**config.mk**
```make
export PLATFORM = ihp-sg13g2
export DESIGN_NAME = toast_sequencer
export DESIGN_NICKNAME = d
export VERILOG_FILES = /design/src/rtl/toast_sequencer.sv
export SDC_FILE = /design/constraint.sdc
export NUM_CORES = 1
export LEC_CHECK = 0
export ABC_AREA = 0
export BUFFER_PORTS_ARGS = -buffer_cell sg13g2_buf_2
export CAP_MARGIN = 10
export CELL_PAD_IN_SITES_DETAIL_PLACEMENT = 0
export CELL_PAD_IN_SITES_GLOBAL_PLACEMENT = 1
export CORE_MARGIN = 17
export CORE_UTILIZATION = 35
export CTS_CLUSTER_SIZE = 7
export DETAILED_ROUTE_END_ITERATION = 8
export PLACE_DENSITY_LB_ADDON = 0.1
export SLEW_MARGIN = 40
export SYNTH_ARGS = -nofsm -noshare
export SYNTH_HDL_FRONTEND = slang
export SYNTH_SLANG_ARGS = --single-unit
```
**constraint.sdc**
```tcl
create_clock -name clk -period 3.95 [get_ports clk]
set_input_delay 0.5925 -clock clk [delete_from_list [all_inputs] [get_ports clk]]
set_output_delay 0.5925 -clock clk [all_outputs]
set_load 0.03 [all_outputs]
```
**src/rtl/toast_sequencer.sv**
```systemverilog
// Toaster cycle controller: latches time/duty on start, then sequences the
// timer_pwm block through PREHEAT -> TOAST -> WARM -> DONE with load handshakes.
module toast_sequencer #(
  parameter int unsigned PREHEAT_S   = 10,
  parameter int unsigned PREHEAT_DC  = 100,
  parameter int unsigned WARM_S      = 30,
  parameter int unsigned WARM_DC     = 20,
  parameter int unsigned ACK_TIMEOUT = 16,
  parameter int unsigned BEEP_CYCLES = 4000
) (
  input  logic        clk,
  input  logic        reset,
  input  logic        start_btn,
  input  logic        stop_btn,
  input  logic        lever_down,
  input  logic [9:0]  set_time,
  input  logic [7:0]  set_dc,
  input  logic        write_ack,
  input  logic [11:0] tled,
  output logic        tmr_write,
  output logic [9:0]  tmr_time,
  output logic [7:0]  tmr_dc,
  output logic        tmr_start,
  output logic        beep,
  output logic        busy,
  output logic        error,
  output logic [2:0]  state_o
);

  localparam int unsigned ACK_W  = $clog2(ACK_TIMEOUT + 1);
  localparam int unsigned BEEP_W = $clog2(BEEP_CYCLES + 1);

  typedef enum logic [2:0] {
    IDLE    = 3'd0,
    LOAD    = 3'd1,
    PREHEAT = 3'd2,
    TOAST   = 3'd3,
    WARM    = 3'd4,
    DONE    = 3'd5,
    CLEAR   = 3'd6
  } state_t;

  state_t              state, state_nx, tgt, tgt_nx;
  logic [9:0]          toast_time, toast_time_nx;
  logic [7:0]          toast_dc, toast_dc_nx;
  logic                start_prev, entered, error_nx;
  logic [ACK_W-1:0]    ack_cnt;
  logic [BEEP_W-1:0]   beep_cnt;
  logic                write_nx, start_nx;
  logic [9:0]          time_nx;
  logic [7:0]          dc_nx;
  logic                abort_c, ack_ok_c, ack_to_c, phase_done_c, accept_c, beep_end_c;

  // Next phase after a completed one; zero-length phases are skipped.
  function automatic state_t after_phase(input state_t s);
    after_phase = DONE;
    if (s == PREHEAT)                 after_phase = TOAST;
    else if (s == TOAST && WARM_S != 0) after_phase = WARM;
  endfunction

  function automatic logic [9:0] phase_time(input state_t s, input logic [9:0] tt);
    phase_time = 10'd0;
    case (s)
      PREHEAT: phase_time = 10'(PREHEAT_S);
      TOAST:   phase_time = tt;
      WARM:    phase_time = 10'(WARM_S);
      default: phase_time = 10'd0;
    endcase
  endfunction

  function automatic logic [7:0] phase_dc(input state_t s, input logic [7:0] td);
    phase_dc = 8'd0;
    case (s)
      PREHEAT: phase_dc = 8'(PREHEAT_DC);
      TOAST:   phase_dc = td;
      WARM:    phase_dc = 8'(WARM_DC);
      default: phase_dc = 8'd0;
    endcase
  endfunction

  assign abort_c      = stop_btn || !lever_down;
  assign ack_ok_c     = tmr_write && write_ack;
  assign ack_to_c     = tmr_write && !write_ack && (ack_cnt == ACK_W'(ACK_TIMEOUT - 1));
  // The entry cycle may still show the previous timer content, so ignore it.
  assign phase_done_c = !entered && (tled == 12'd0);
  assign accept_c     = start_btn && !start_prev && lever_down && !stop_btn &&
                        (set_time != 10'd0);
  assign beep_end_c   = (beep_cnt == BEEP_W'(BEEP_CYCLES - 1));
  assign state_o      = state;

  // State and all registered outputs.
  always_ff @(posedge clk) begin
    if (reset) begin
      state      <= CLEAR;
      tgt        <= TOAST;
      toast_time <= 10'd0;
      toast_dc   <= 8'd0;
      start_prev <= 1'b0;
      entered    <= 1'b1;
      ack_cnt    <= '0;
      beep_cnt   <= '0;
      tmr_write  <= 1'b0;
      tmr_time   <= 10'd0;
      tmr_dc     <= 8'd0;
      tmr_start  <= 1'b0;
      beep       <= 1'b0;
      busy       <= 1'b1;
      error      <= 1'b0;
    end else begin
      state      <= state_nx;
      tgt        <= tgt_nx;
      toast_time <= toast_time_nx;
      toast_dc   <= toast_dc_nx;
      start_prev <= start_btn;
      entered    <= (state_nx != state);
      tmr_write  <= write_nx;
      tmr_time   <= time_nx;
      tmr_dc     <= dc_nx;
      tmr_start  <= start_nx;
      beep       <= (state_nx == DONE);
      busy       <= (state_nx != IDLE);
      error      <= error_nx;
      if (state_nx != state)
        ack_cnt <= '0;
      else if (tmr_write && ack_cnt < ACK_W'(ACK_TIMEOUT))
        ack_cnt <= ack_cnt + ACK_W'(1);
      if (state_nx != state)
        beep_cnt <= '0;
      else if (state == DONE && beep_cnt < BEEP_W'(BEEP_CYCLES))
        beep_cnt <= beep_cnt + BEEP_W'(1);
    end
  end

  // Next state, latched settings and next output values.
  always_comb begin
    state_nx      = state;
    tgt_nx        = tgt;
    toast_time_nx = toast_time;
    toast_dc_nx   = toast_dc;
    error_nx      = error;
    write_nx      = 1'b0;
    time_nx       = 10'd0;
    dc_nx         = 8'd0;
    start_nx      = 1'b0;

    case (state)
      IDLE: begin
        if (accept_c) begin
          state_nx      = LOAD;
          tgt_nx        = (PREHEAT_S != 0) ? PREHEAT : TOAST;
          toast_time_nx = set_time;
          toast_dc_nx   = (set_dc > 8'd100) ? 8'd100 : set_dc;
          error_nx      = 1'b0;
        end
      end
      LOAD: begin
        if (abort_c) begin
          state_nx = CLEAR;
        end else if (ack_to_c) begin
          state_nx = CLEAR;
          error_nx = 1'b1;
        end else if (ack_ok_c) begin
          state_nx = tgt;
        end
      end
      PREHEAT, TOAST, WARM: begin
        if (abort_c) begin
          state_nx = CLEAR;
        end else if (phase_done_c) begin
          if (after_phase(state) == DONE) begin
            state_nx = DONE;
          end else begin
            state_nx = LOAD;
            tgt_nx   = after_phase(state);
          end
        end
      end
      DONE: begin
        if (abort_c || beep_end_c) state_nx = IDLE;
      end
      CLEAR: begin
        if (ack_to_c) begin
          state_nx = IDLE;
          error_nx = 1'b1;
        end else if (ack_ok_c) begin
          state_nx = IDLE;
        end
      end
      default: state_nx = CLEAR;
    endcase

    write_nx = (state_nx == LOAD) || (state_nx == CLEAR);
    if (state_nx == LOAD) time_nx = phase_time(tgt_nx, toast_time_nx);
    start_nx = (state_nx == PREHEAT) || (state_nx == TOAST) || (state_nx == WARM);
    if (start_nx) dc_nx = phase_dc(state_nx, toast_dc_nx);
  end

endmodule

```
==> flow_summary_export.csv, run 1 <==
group,metric,value,unit
global_route,grt_pass1_vias,3305,
critical_path,setup.worst_path.start_class,"input pin",
sta,fin_crit,2040,ps
clock_tree,cts_max_level,4,
sta,drv_fanout,1,
finish,synthToLayoutAreaGrowth,22.9,%
global_route,grt_pass1_wl,20400,um
finish,multi_input_area,0.00282,mm^2
global_route,grt_overflow,0,
placed_design,place_hpwl,10000,um
critical_path,reg2regPathDepth,9,
global_route,grt_max_degree,17,
die,die_w,169,um
die,die_area,0.0284,mm^2
sta,setup_viol,0,
routing,post_drt_wl_per_cell,24.2,um
worst_hold_path,hold_class,"flip-flop to flip-flop",
clock_tree,cts_tree,"built",
routing,vias_per_cell,5.69,
clock_tree,post_cts_resized,0,
placed_design,port_buffers,61,
sta,fin_hold_ws,274,ps
clock_tree,clock_latency,330,ps
critical_path,critPathBufInv,3,
die,nWellTaps,0,
sta,tightest_slew,506,ps
critical_path,crit_fanout,8,
worst_hold_path,hold_end,"toast_dc[7]$_SDFF_PP0_",
global_route,grt_util_metal4,0,
power_and_ir_drop,power_density,237,mW/mm^2
sta,min_period_over_period,0.517,
power_and_ir_drop,p_leak,642,nW
yosys,synth_cell_type_count,33,
power_and_ir_drop,vdd_ir_drop_max,0.00322,V
routing,vias,3012,
clock_tree,cts_hold_buf,0,
sta,relSlewSlack,0.798,
critical_path,r2r_slack,1970,ps
critical_path,crit_path_end_kind,"flip-flop",
status,violations,"fanout limit",
die,core-area,0.0177,mm^2
power_and_ir_drop,power,1.85,mW
critical_path,r2r-end,"beep_cnt[6]$_SDFFE_PP0P_",
sta,maxSlewViolCount,0,
clock_tree,cts_buffer_depth,2,
clock_tree,root_buffer,"buf_4",
routing,drc_errors,0,
placed_design,place_congestion,0.481,
sta,hold_violations,0,
global_route,antenna_found_initial,0,
die,start_util,0.358,
worst_hold_path,worstHoldStart,"toast_dc[7]$_SDFF_PP0_",
routing,drtPass1Iterations,4,
finish,final_area,0.00779,mm^2
routing,detail_route.iter0.violations,163,
critical_path,crit_family,"simple AND/OR/NAND/NOR gates",
die,pin_count,62,
yosys,postSynthCellCount,369,
yosys,synth_ff_type,"dfrbpq_1",
finish,layout-drive-gt1-share,0.161,
critical_path,setup.worst_path.class,"input pin to flip-flop",
sta,finClkSkew,6.57,ps
finish,nFillCells,1128,
finish,ff_latch_area,0.00323,mm^2
global_route,grt_usage,0.0638,
clock_tree,numCtsBuffers,17,
yosys,ys_seq_elements,66,
critical_path,path_cells,"buf_2 > nand2b_1 > buf_1 > or4_1 > nor2_1 > or3_1 > buf_1 > nand3_1 > nor3_1",
sta,rsz0062_at_grt,"no",
critical_path,rr_startpoint,"state_o[2]$_SDFF_PP1_",
critical_path,slowest_delay,280,ps
worst_hold_path,worstHoldPathCells,2,
yosys,avgSynthCellArea,17.2,um^2
die,die_y,169,um
global_route,metal3_usage,0.109,
global_route,global_route.usage.metal2,0.150,
yosys,ys_seq_area_frac,0.510,
finish,post-route-util,0.440,
global_route,busiest_layer,"Metal2",
clock_tree,clkSinkCount,66,
yosys,syn_area,0.00634,mm^2
routing,drtAntennaViolNets,0,
sta,setup_tns,0,ps
critical_path,worstPathArrival,2220,ps
routing,wl,12800,um
placed_design,place_area,0.00732,mm^2
job,cap_violations,0,
critical_path,cp_slowest_cell,"nand3_1",
finish,num-nets-final,553,
die,rows,35,
clock_tree,cts_setup_buffers,0,
finish,antenna_cells,0,
clock_tree,cts.clk_slew.worst_paths,30,ps
sta,clock.fmax,490,MHz
critical_path,crit_path_frequent_cell,"buf_1",
yosys,synth_warnings,1,
status,status,"complete, but fails checks",
critical_path,critPathRequiredTime,4130,ps
-- worst max-delay path by stage --
stage / start / to / cells past startpoint
2_1_floorplan: set_time[1] / ack_cnt[0]$_SDFFE_PP0P_ / 8
3_3_place_gp: stop_btn / tmr_dc[1]$_SDFF_PP0_ / 9
3_5_place_dp: stop_btn / tmr_dc[1]$_SDFF_PP0_ / 8
4_1_cts: stop_btn / tmr_dc[1]$_SDFF_PP0_ / 8
5_1_grt: state_o[2]$_SDFF_PP1_ / beep_cnt[6]$_SDFFE_PP0P_ / 9
6_report: stop_btn / tmr_dc[1]$_SDFF_PP0_ / 9
-- through the flow --
stage               worst slack (ps)  cells
floorplan                       2130    434
global placement                1580    498
detailed placement              1540    498
CTS                             1890    529
global route                    1720    529
finish                          1910    529
-- cells in the mapped netlist (all sizes together) (7+ instances only) --
library cell	number	share of area
dfrbpq	66	0.51
nor2	32	0.037
a21oi	27	0.041
and4	21	0.048
nand2	21	0.025
nor3	19	0.027
o21ai	19	0.027
and2	17	0.024
buf	17	0.030
inv	17	0.015
nand3	12	0.017
nor4	10	0.022
xnor2	10	0.023
a21o	9	0.018
and3	8	0.016
a22oi	7	0.012
nand2b	7	0.010
nor2b	7	0.010
or3	7	0.014
-- registers in the layout, indices dropped and copies added, names as in the netlist --
signal and cells:
tmr_time 10, tmr_dc 8, state_o 3, tgt 3
entered 1, tmr_start 1, beep_cnt 12, busy 1
toast_dc 8, toast_time 10, error 1, ack_cnt 5
beep 1, tmr_write 1, start_prev 1
-- worst min-delay path: cells and delay by family (launching register included) --
kind	cells	cell delay (ps)
flops	1	170
buf+inv	1	40
simple gates	1	40
-- routing by layer --
| layer | part of all wire | wire, um |
|---|---|---|
| Metal5 | 0.00086 | 11 |
| Metal4 | 0.015 | 192 |
| Metal3 | 0.46 | 5870 |
| Metal2 | 0.53 | 6740 |
-- kinds of logic after synthesis --
| family | count (synthesis) | share of synthesized area |
|---|---|---|
| AOI/OAI and AO/OA | 68 | 0.112 |
| xor gates and xnor gates | 14 | 0.0320 |
| buffers and inverters | 34 | 0.0443 |
| DFF | 66 | 0.510 |
| muxes | 5 | 0.0143 |
| other | 1 | 0.00114 |
| and+or+nand+nor | 181 | 0.286 |
-- placed cells by master, fill, tap and decap left out, drive strengths merged, types with 5 or more instances in the layout --
cell type / synthesis / routed
nor2: 32 / 32
mux2: 5 / 5
nand3: 12 / 12
nor4: 10 / 10
a21o: 9 / 9
nand4: 6 / 6
and4: 21 / 21
a221oi: 6 / 6
nor3: 19 / 19
or3: 7 / 7
xnor2: 10 / 10
dfrbpq: 66 / 66
inv: 17 / 31
buf: 17 / 98
or2: 6 / 6
and2: 17 / 17
nand2b: 7 / 7
nor2b: 7 / 7
and3: 8 / 8
a22oi: 7 / 7
o21ai: 19 / 19
nand2: 21 / 21
tiehi: 1 / 66
a21oi: 27 / 27
-- layout make-up --
| cell class | count | share of cell area |
|---|---|---|
| inverter | 17 | 0.0119 |
| timing repair buffer | 81 | 0.0896 |
| clock inverter | 14 | 0.00978 |
| sequential | 66 | 0.415 |
| tie | 66 | 0.0615 |
| multi-input combinational | 268 | 0.362 |
| clock buffer | 17 | 0.0503 |
-- where the power goes --
part           switching, mW  internal, mW  total, mW
logic                  0.233         0.126      0.359
registers             0.0148         0.954      0.969
clock network          0.206         0.316      0.522
total                  0.453          1.40       1.85
No activity file was read; power rests on OpenSTA's default activity.
==> inputs of run 2 (changes only) <==
Settings changed: ABC_AREA 0 to 1.
Clock period 3.95 ns to 2.1 ns, I/O delays scaled along.
==> flow_summary_export.csv, run 2 <==
group,metric,value,unit
global_route,grt_overflow,0,
clock_tree,cts_hold_buf,0,
placed_design,place_hpwl,9050,um
yosys,avgSynthCellArea,15.5,um^2
placed_design,port_buffers,61,
sta,drv_fanout,1,
yosys,postSynthCellCount,394,
sta,maxSlewViolCount,0,
sta,fin_crit,1710,ps
power_and_ir_drop,p_leak,606,nW
global_route,grt_pass1_wl,18300,um
critical_path,setup.worst_path.start_class,"flip-flop",
sta,hold_violations,0,
clock_tree,cts_max_level,4,
yosys,yosysTopAreaCell,"dfrbpq_1",
critical_path,setup.worst_path.class,"flip-flop to flip-flop",
routing,wl_metal4,141,um
sta,setup_viol,0,
yosys,yosys-top-cells-count,"nor2_1, dfrbpq_1, nand2_1",
status,violations,"fanout limit",
global_route,grt_usage,0.0592,
clock_tree,post_cts_resized,0,
die,pin_count,62,
sta,finClkSkew,3.78,ps
routing,drc_errors,0,
finish,reg_top3,"beep_cnt x12, tmr_time x10, toast_time x10",
clock_tree,cts.clk_slew.worst_paths,30,ps
placed_design,place_congestion,0.508,
yosys,synthSimpleGateAreaFrac,0.322,
die,start_util,0.361,
sta,tightest_slew,340,ps
power_and_ir_drop,power_density,477,mW/mm^2
sta,clock.fmax,584,MHz
sta,relSlewSlack,0.864,
routing,post_drt_wl_per_cell,20.2,um
yosys,yosysMostFrequentCell,"nor2_1",
job,cap_violations,0,
yosys,synth_cell_type_count,32,
routing,vias_per_cell,4.94,
die,rows,34,
finish,layout-drive-gt1-share,0.199,
routing,vias,2764,
routing,detail_route.iter0.violations,114,
clock_tree,clkSinkCount,66,
critical_path,worstPathArrival,1910,ps
die,die_w,166,um
finish,largest_register,"beep_cnt",
yosys,ys_seq_area_frac,0.530,
routing,wl_metal2,6020,um
clock_tree,cts_setup_buffers,0,
yosys,synth_comb_area_leader,"simple AND/OR/NAND/NOR gates",
routing,drtPass1Iterations,4,
routing,wl,11300,um
sta,setup_tns,0,ps
critical_path,crit_path_end_kind,"flip-flop",
yosys,synth_area_leaders,"dfrbpq_1, nor2_1, nand2_1, inv_1, nor3_2",
die,core-area,0.0169,mm^2
die,die_area,0.0276,mm^2
yosys,synth_warnings,1,
worst_hold_path,hold_class,"input pin to flip-flop",
die,die_y,166,um
yosys,syn_area,0.00610,mm^2
clock_tree,cts_buffer_depth,2,
status,status,"complete, but fails checks",
yosys,ys_seq_elements,66,
sta,rsz0062_at_grt,"no",
clock_tree,clock_latency,330,ps
finish,num-nets-final,583,
finish,antenna_cells,0,
routing,drtAntennaViolNets,0,
yosys,muxShareOfSynthArea,0,
critical_path,crit_fanout,7,
critical_path,critPathRequiredTime,2300,ps
clock_tree,numCtsBuffers,17,
die,nWellTaps,0,
clock_tree,root_buffer,"buf_4",
finish,largest_register_ffs,12,
global_route,antenna_found_initial,0,
yosys,synth_compound_area_frac,0.0583,
routing,metal3_length,5150,um
global_route,grt_max_degree,17,
sta,min_period_over_period,0.816,
sta,fin_hold_ws,143,ps
yosys,synth_ff_type,"dfrbpq_1",
yosys,netlist.area_leader.share,0.530,
finish,final_cell_mix,"nor2_1, dfrbpq_1, tiehi, buf_2, inv_1",
global_route,grt_pass1_vias,2988,
finish,synthToLayoutAreaGrowth,24.8,%
finish,nFillCells,1072,
yosys,synthXorXnorAreaFrac,0.0309,
power_and_ir_drop,vdd_ir_drop_max,0.0102,V
finish,layout_commonest_cell,"nor2_1",
clock_tree,cts_tree,"built",
==> run 2: cell count changes after synthesis, moves of 9 or more <==
cell | previous run | this run
and2_1 | 17 | 6
nor3_2 | 0 | 12
inv_1 | 17 | 40
nand2_1 | 20 | 50
a21oi_1 | 24 | 9
nor2_1 | 32 | 75
a21o_1 | 9 | 0
and4_1 | 21 | 0
==> run 2: layer usage <==
metal | vias to the layer above | global-route usage | part of all wire
Metal1 | 1560 | - | -
Metal2 | 1179 | 0.143 | 0.53
Metal3 | 25 | 0.0989 | 0.46
Metal4 | 0 | 0 | 0.012
Metal5 | - | 0 | 0
==> run 2: power by group <==
group          switching, mW  internal [mW]  total [mW]
clock                  0.374          0.593       0.968
sequential            0.0408           1.82        1.86
combinational          0.561          0.244       0.805
total                  0.976           2.66        3.63
==> run 2: worst max-delay path: stages, from the launching register on <==
cell and delay (ps):
dfrbpq_1 250, nand2b_2 120, nor2_2 70, nand2_2 110, nand2_2 50, nand2_2 50
nand2b_2 40, nand3_1 270, nor2_2 150, nand4_1 340, nor2_1 110
==> run 2: final cells by class <==
cell class              count  area [um^2]  share of cell area
tie cells                  66          479              0.0630
multi-input cells         275         2510               0.329
flip-flops and latches     66         3230               0.425
clock inverters            14         76.2              0.0100
clock buffers              17          392              0.0515
inverters                  42          236              0.0310
repair buffers             79          686              0.0902
==> run 2: cell families (layout without fill, tap and decap cells) <==
kind of cell / count (synthesis) / after routing
xor+xnor: 13 / 13
simple gates: 226 / 226
other cells: 1 / 66
flops: 66 / 66
compound gates: 36 / 36
buf+inv: 52 / 152
==> run 2: worst paths after layout <==
check / from / to / slack (ps) / cells past startpoint
worst max-delay path: tmr_write$_SDFF_PP0_ / tmr_time[0]$_SDFF_PP0_ / 390 / 10
worst min-delay path: start_btn / start_prev$_SDFF_PP0_ / 140 / 3
worst min register to register: toast_dc[7]$_SDFF_PP0_ / toast_dc[7]$_SDFF_PP0_ / 280 / 1
worst max register to register: tmr_write$_SDFF_PP0_ / tmr_time[0]$_SDFF_PP0_ / 390 / 10
==> run 2: stage by stage <==
step / power [mW] / setup WS, ps / util / cells / cell area, um^2
floorplan: 2.49 / 603 / - / 459 / 6570
global placement: 2.70 / 177 / 0.422 / 528 / 7140
CTS: 3.68 / 343 / 0.450 / 559 / 7610
finish: 3.63 / 386 / 0.450 / 559 / 7610
global route: 3.83 / 142 / 0.450 / 559 / 7610
detailed placement: 2.69 / 154 / 0.422 / 528 / 7140
==> inputs of run 3 (changes only) <==
Settings changed: ABC_AREA 1 to 0.
Clock period 2.1 ns to 1.5 ns, I/O delays scaled along.
==> flow_summary_export.csv, run 3 (synthesized netlist as in run 1, its figures left out) <==
group,metric,value,unit
status,status,"complete, but fails checks",
status,violations,"fanout limit",
critical_path,slowest_delay,240,ps
job,cap_violations,0,
sta,fin_crit,1460,ps
sta,hold_violations,0,
global_route,grt_pass1_wl,22400,um
die,die_w,169,um
routing,wl,14500,um
power_and_ir_drop,clock_power_share,0.253,
clock_tree,cts.clk_slew.worst_paths,30,ps
die,core-area,0.0177,mm^2
routing,vias,3361,
worst_hold_path,worstHoldPathCells,2,
power_and_ir_drop,vdd_ir_drop_max,0.00905,V
routing,drc_errors,0,
critical_path,reg2regPathDepth,8,
placed_design,place_congestion,0.542,
worst_hold_path,hold_class,"input pin to flip-flop",
die,pin_count,62,
critical_path,crit_fanout,8,
routing,detail_route.iter0.violations,170,
critical_path,worstPathArrival,1670,ps
die,die_area,0.0284,mm^2
critical_path,critPathRequiredTime,1720,ps
global_route,grt_usage,0.0699,
finish,synthToLayoutAreaGrowth,42.8,%
power_and_ir_drop,pwr-share-seq,0.462,
sta,rsz0062_at_grt,"yes",
clock_tree,numCtsBuffers,17,
critical_path,setup.worst_path.start_class,"flip-flop",
sta,fin_hold_ws,53.4,ps
global_route,grt_overflow,0,
sta,clock.fmax,687,MHz
die,nWellTaps,0,
sta,finClkSkew,6.54,ps
power_and_ir_drop,net-switching-power,1.38,mW
placed_design,port_buffers,61,
clock_tree,root_buffer,"buf_4",
finish,num-nets-final,661,
sta,setup_viol,0,
routing,drtAntennaViolNets,0,
placed_design,placed_cells,569,
power_and_ir_drop,switching_share,0.250,
die,die_y,169,um
clock_tree,cts_hold_buf,0,
power_and_ir_drop,internal-power,4.15,mW
finish,reg_top3,"beep_cnt x12, tmr_time x10, toast_time x10",
clock_tree,cts_tree,"built",
critical_path,rr_startpoint,"ack_cnt[4]$_SDFFE_PP0P_",
critical_path,cp-startpoint,"ack_cnt[4]$_SDFFE_PP0P_",
routing,post_drt_wl_per_cell,22.7,um
clock_tree,clock_latency,340,ps
sta,min_period_over_period,0.971,
critical_path,path_cells,"nand3b_1 > or4_1 > a21oi_2 > nand4_1 > xnor2_1 > buf_8 > buf_8 > and4_1",
critical_path,setup.worst_path.class,"flip-flop to flip-flop",
worst_hold_path,worstHoldStart,"start_btn",
routing,drtPass1Iterations,4,
critical_path,crit_path_frequent_cell,"buf_8",
sta,relSlewSlack,0.883,
die,rows,35,
power_and_ir_drop,p_comb_frac,0.285,
finish,layout-drive-gt1-share,0.248,
finish,antenna_cells,0,
finish,layout_commonest_cell,"buf_1",
power_and_ir_drop,p_leak,580,nW
global_route,grt_pass1_vias,3479,
placed_design,place_ws,-125,ps
clock_tree,cts_buffer_depth,2,
sta,setup_ws,43.4,ps
critical_path,cp_slowest_cell,"or4_1",
routing,vias_per_cell,5.27,
finish,final_cell_mix,"buf_1, buf_2, tiehi, dfrbpq_1, inv_1",
finish,nFillCells,1076,
finish,instances_no_fill,638,
sta,tightest_slew,294,ps
power_and_ir_drop,power_density,611,mW/mm^2
critical_path,crit_path_end_kind,"flip-flop",
global_route,antenna_found_initial,0,
global_route,grt_max_degree,17,
placed_design,place_hpwl,11100,um
clock_tree,clkSinkCount,66,
finish,largest_register_ffs,12,
die,start_util,0.358,
clock_tree,cts_max_level,4,
sta,maxSlewViolCount,0,
sta,drv_fanout,1,
finish,largest_register,"beep_cnt",
==> run 3: power groups by stage <==
stage,clock [mW],sequential [mW],combinational [mW]
3_3_place_gp,0,2.58,1.33
3_5_place_dp,0,2.58,1.33
4_1_cts,1.45,2.55,1.39
5_1_grt,1.54,2.56,1.71
2_1_floorplan,0,2.64,0.661
6_report,1.40,2.56,1.58
==> run 3: stage by stage <==
step                      power (mW)  utilization  setup TNS, ps  cell area (um^2)
after floorplan                 3.30            -           -385              6820
after global placement          3.91        0.451          -1700              7990
after detailed placement        3.91        0.451          -1910              7990
after CTS                       5.40        0.483          -51.3              8570
after global routing            5.81        0.511          -2580              9060
final                           5.54        0.511              0              9060
==> run 3: critical path: cells and delay by family, from the launching register on <==
family,cells,cell delay [ps]
buffers and inverters,2,190
AO/OA/AOI/OAI,1,110
XOR/XNOR,1,160
AND/OR/NAND/NOR,4,710
flip-flops,1,180
==> run 3: per-layer routing <==
layer / vias up / routed length, um / track usage
Metal4: 4 / 533 / 0
Metal1: 1840 / - / -
Metal2: 1431 / 7980 / 0.183
Metal3: 86 / 5930 / 0.106
Metal5: - / 27 / 0
==> run 3: area by class of cell <==
| class | instances | area (um^2) | share of cell area |
|---|---|---|---|
| Timing Repair Buffer | 189 | 1740 | 0.192 |
| Tie cell | 66 | 479 | 0.0529 |
| Sequential cell | 66 | 3240 | 0.358 |
| Clock inverter | 14 | 76.2 | 0.00841 |
| Clock buffer | 18 | 399 | 0.0441 |
| Inverter | 17 | 94.3 | 0.0104 |
| Multi-Input combinational cell | 268 | 3030 | 0.335 |
==> run 3: path summary, 6_finish.rpt <==
| path | to | slack, ps |
|---|---|---|
| max | beep_cnt[8]$_SDFFE_PP0P_ | 40 |
| min | start_prev$_SDFF_PP0_ | 50 |
| max reg2reg | beep_cnt[8]$_SDFFE_PP0P_ | 40 |
| min reg2reg | error$_SDFFE_PP0P_ | 290 |
==> run 3: repair_timing <==
item                                    CTS  global route
resized for setup                         4            52
endpoints found under the setup margin   16            39
setup buffers                            10            27
pin swaps                                 8            30
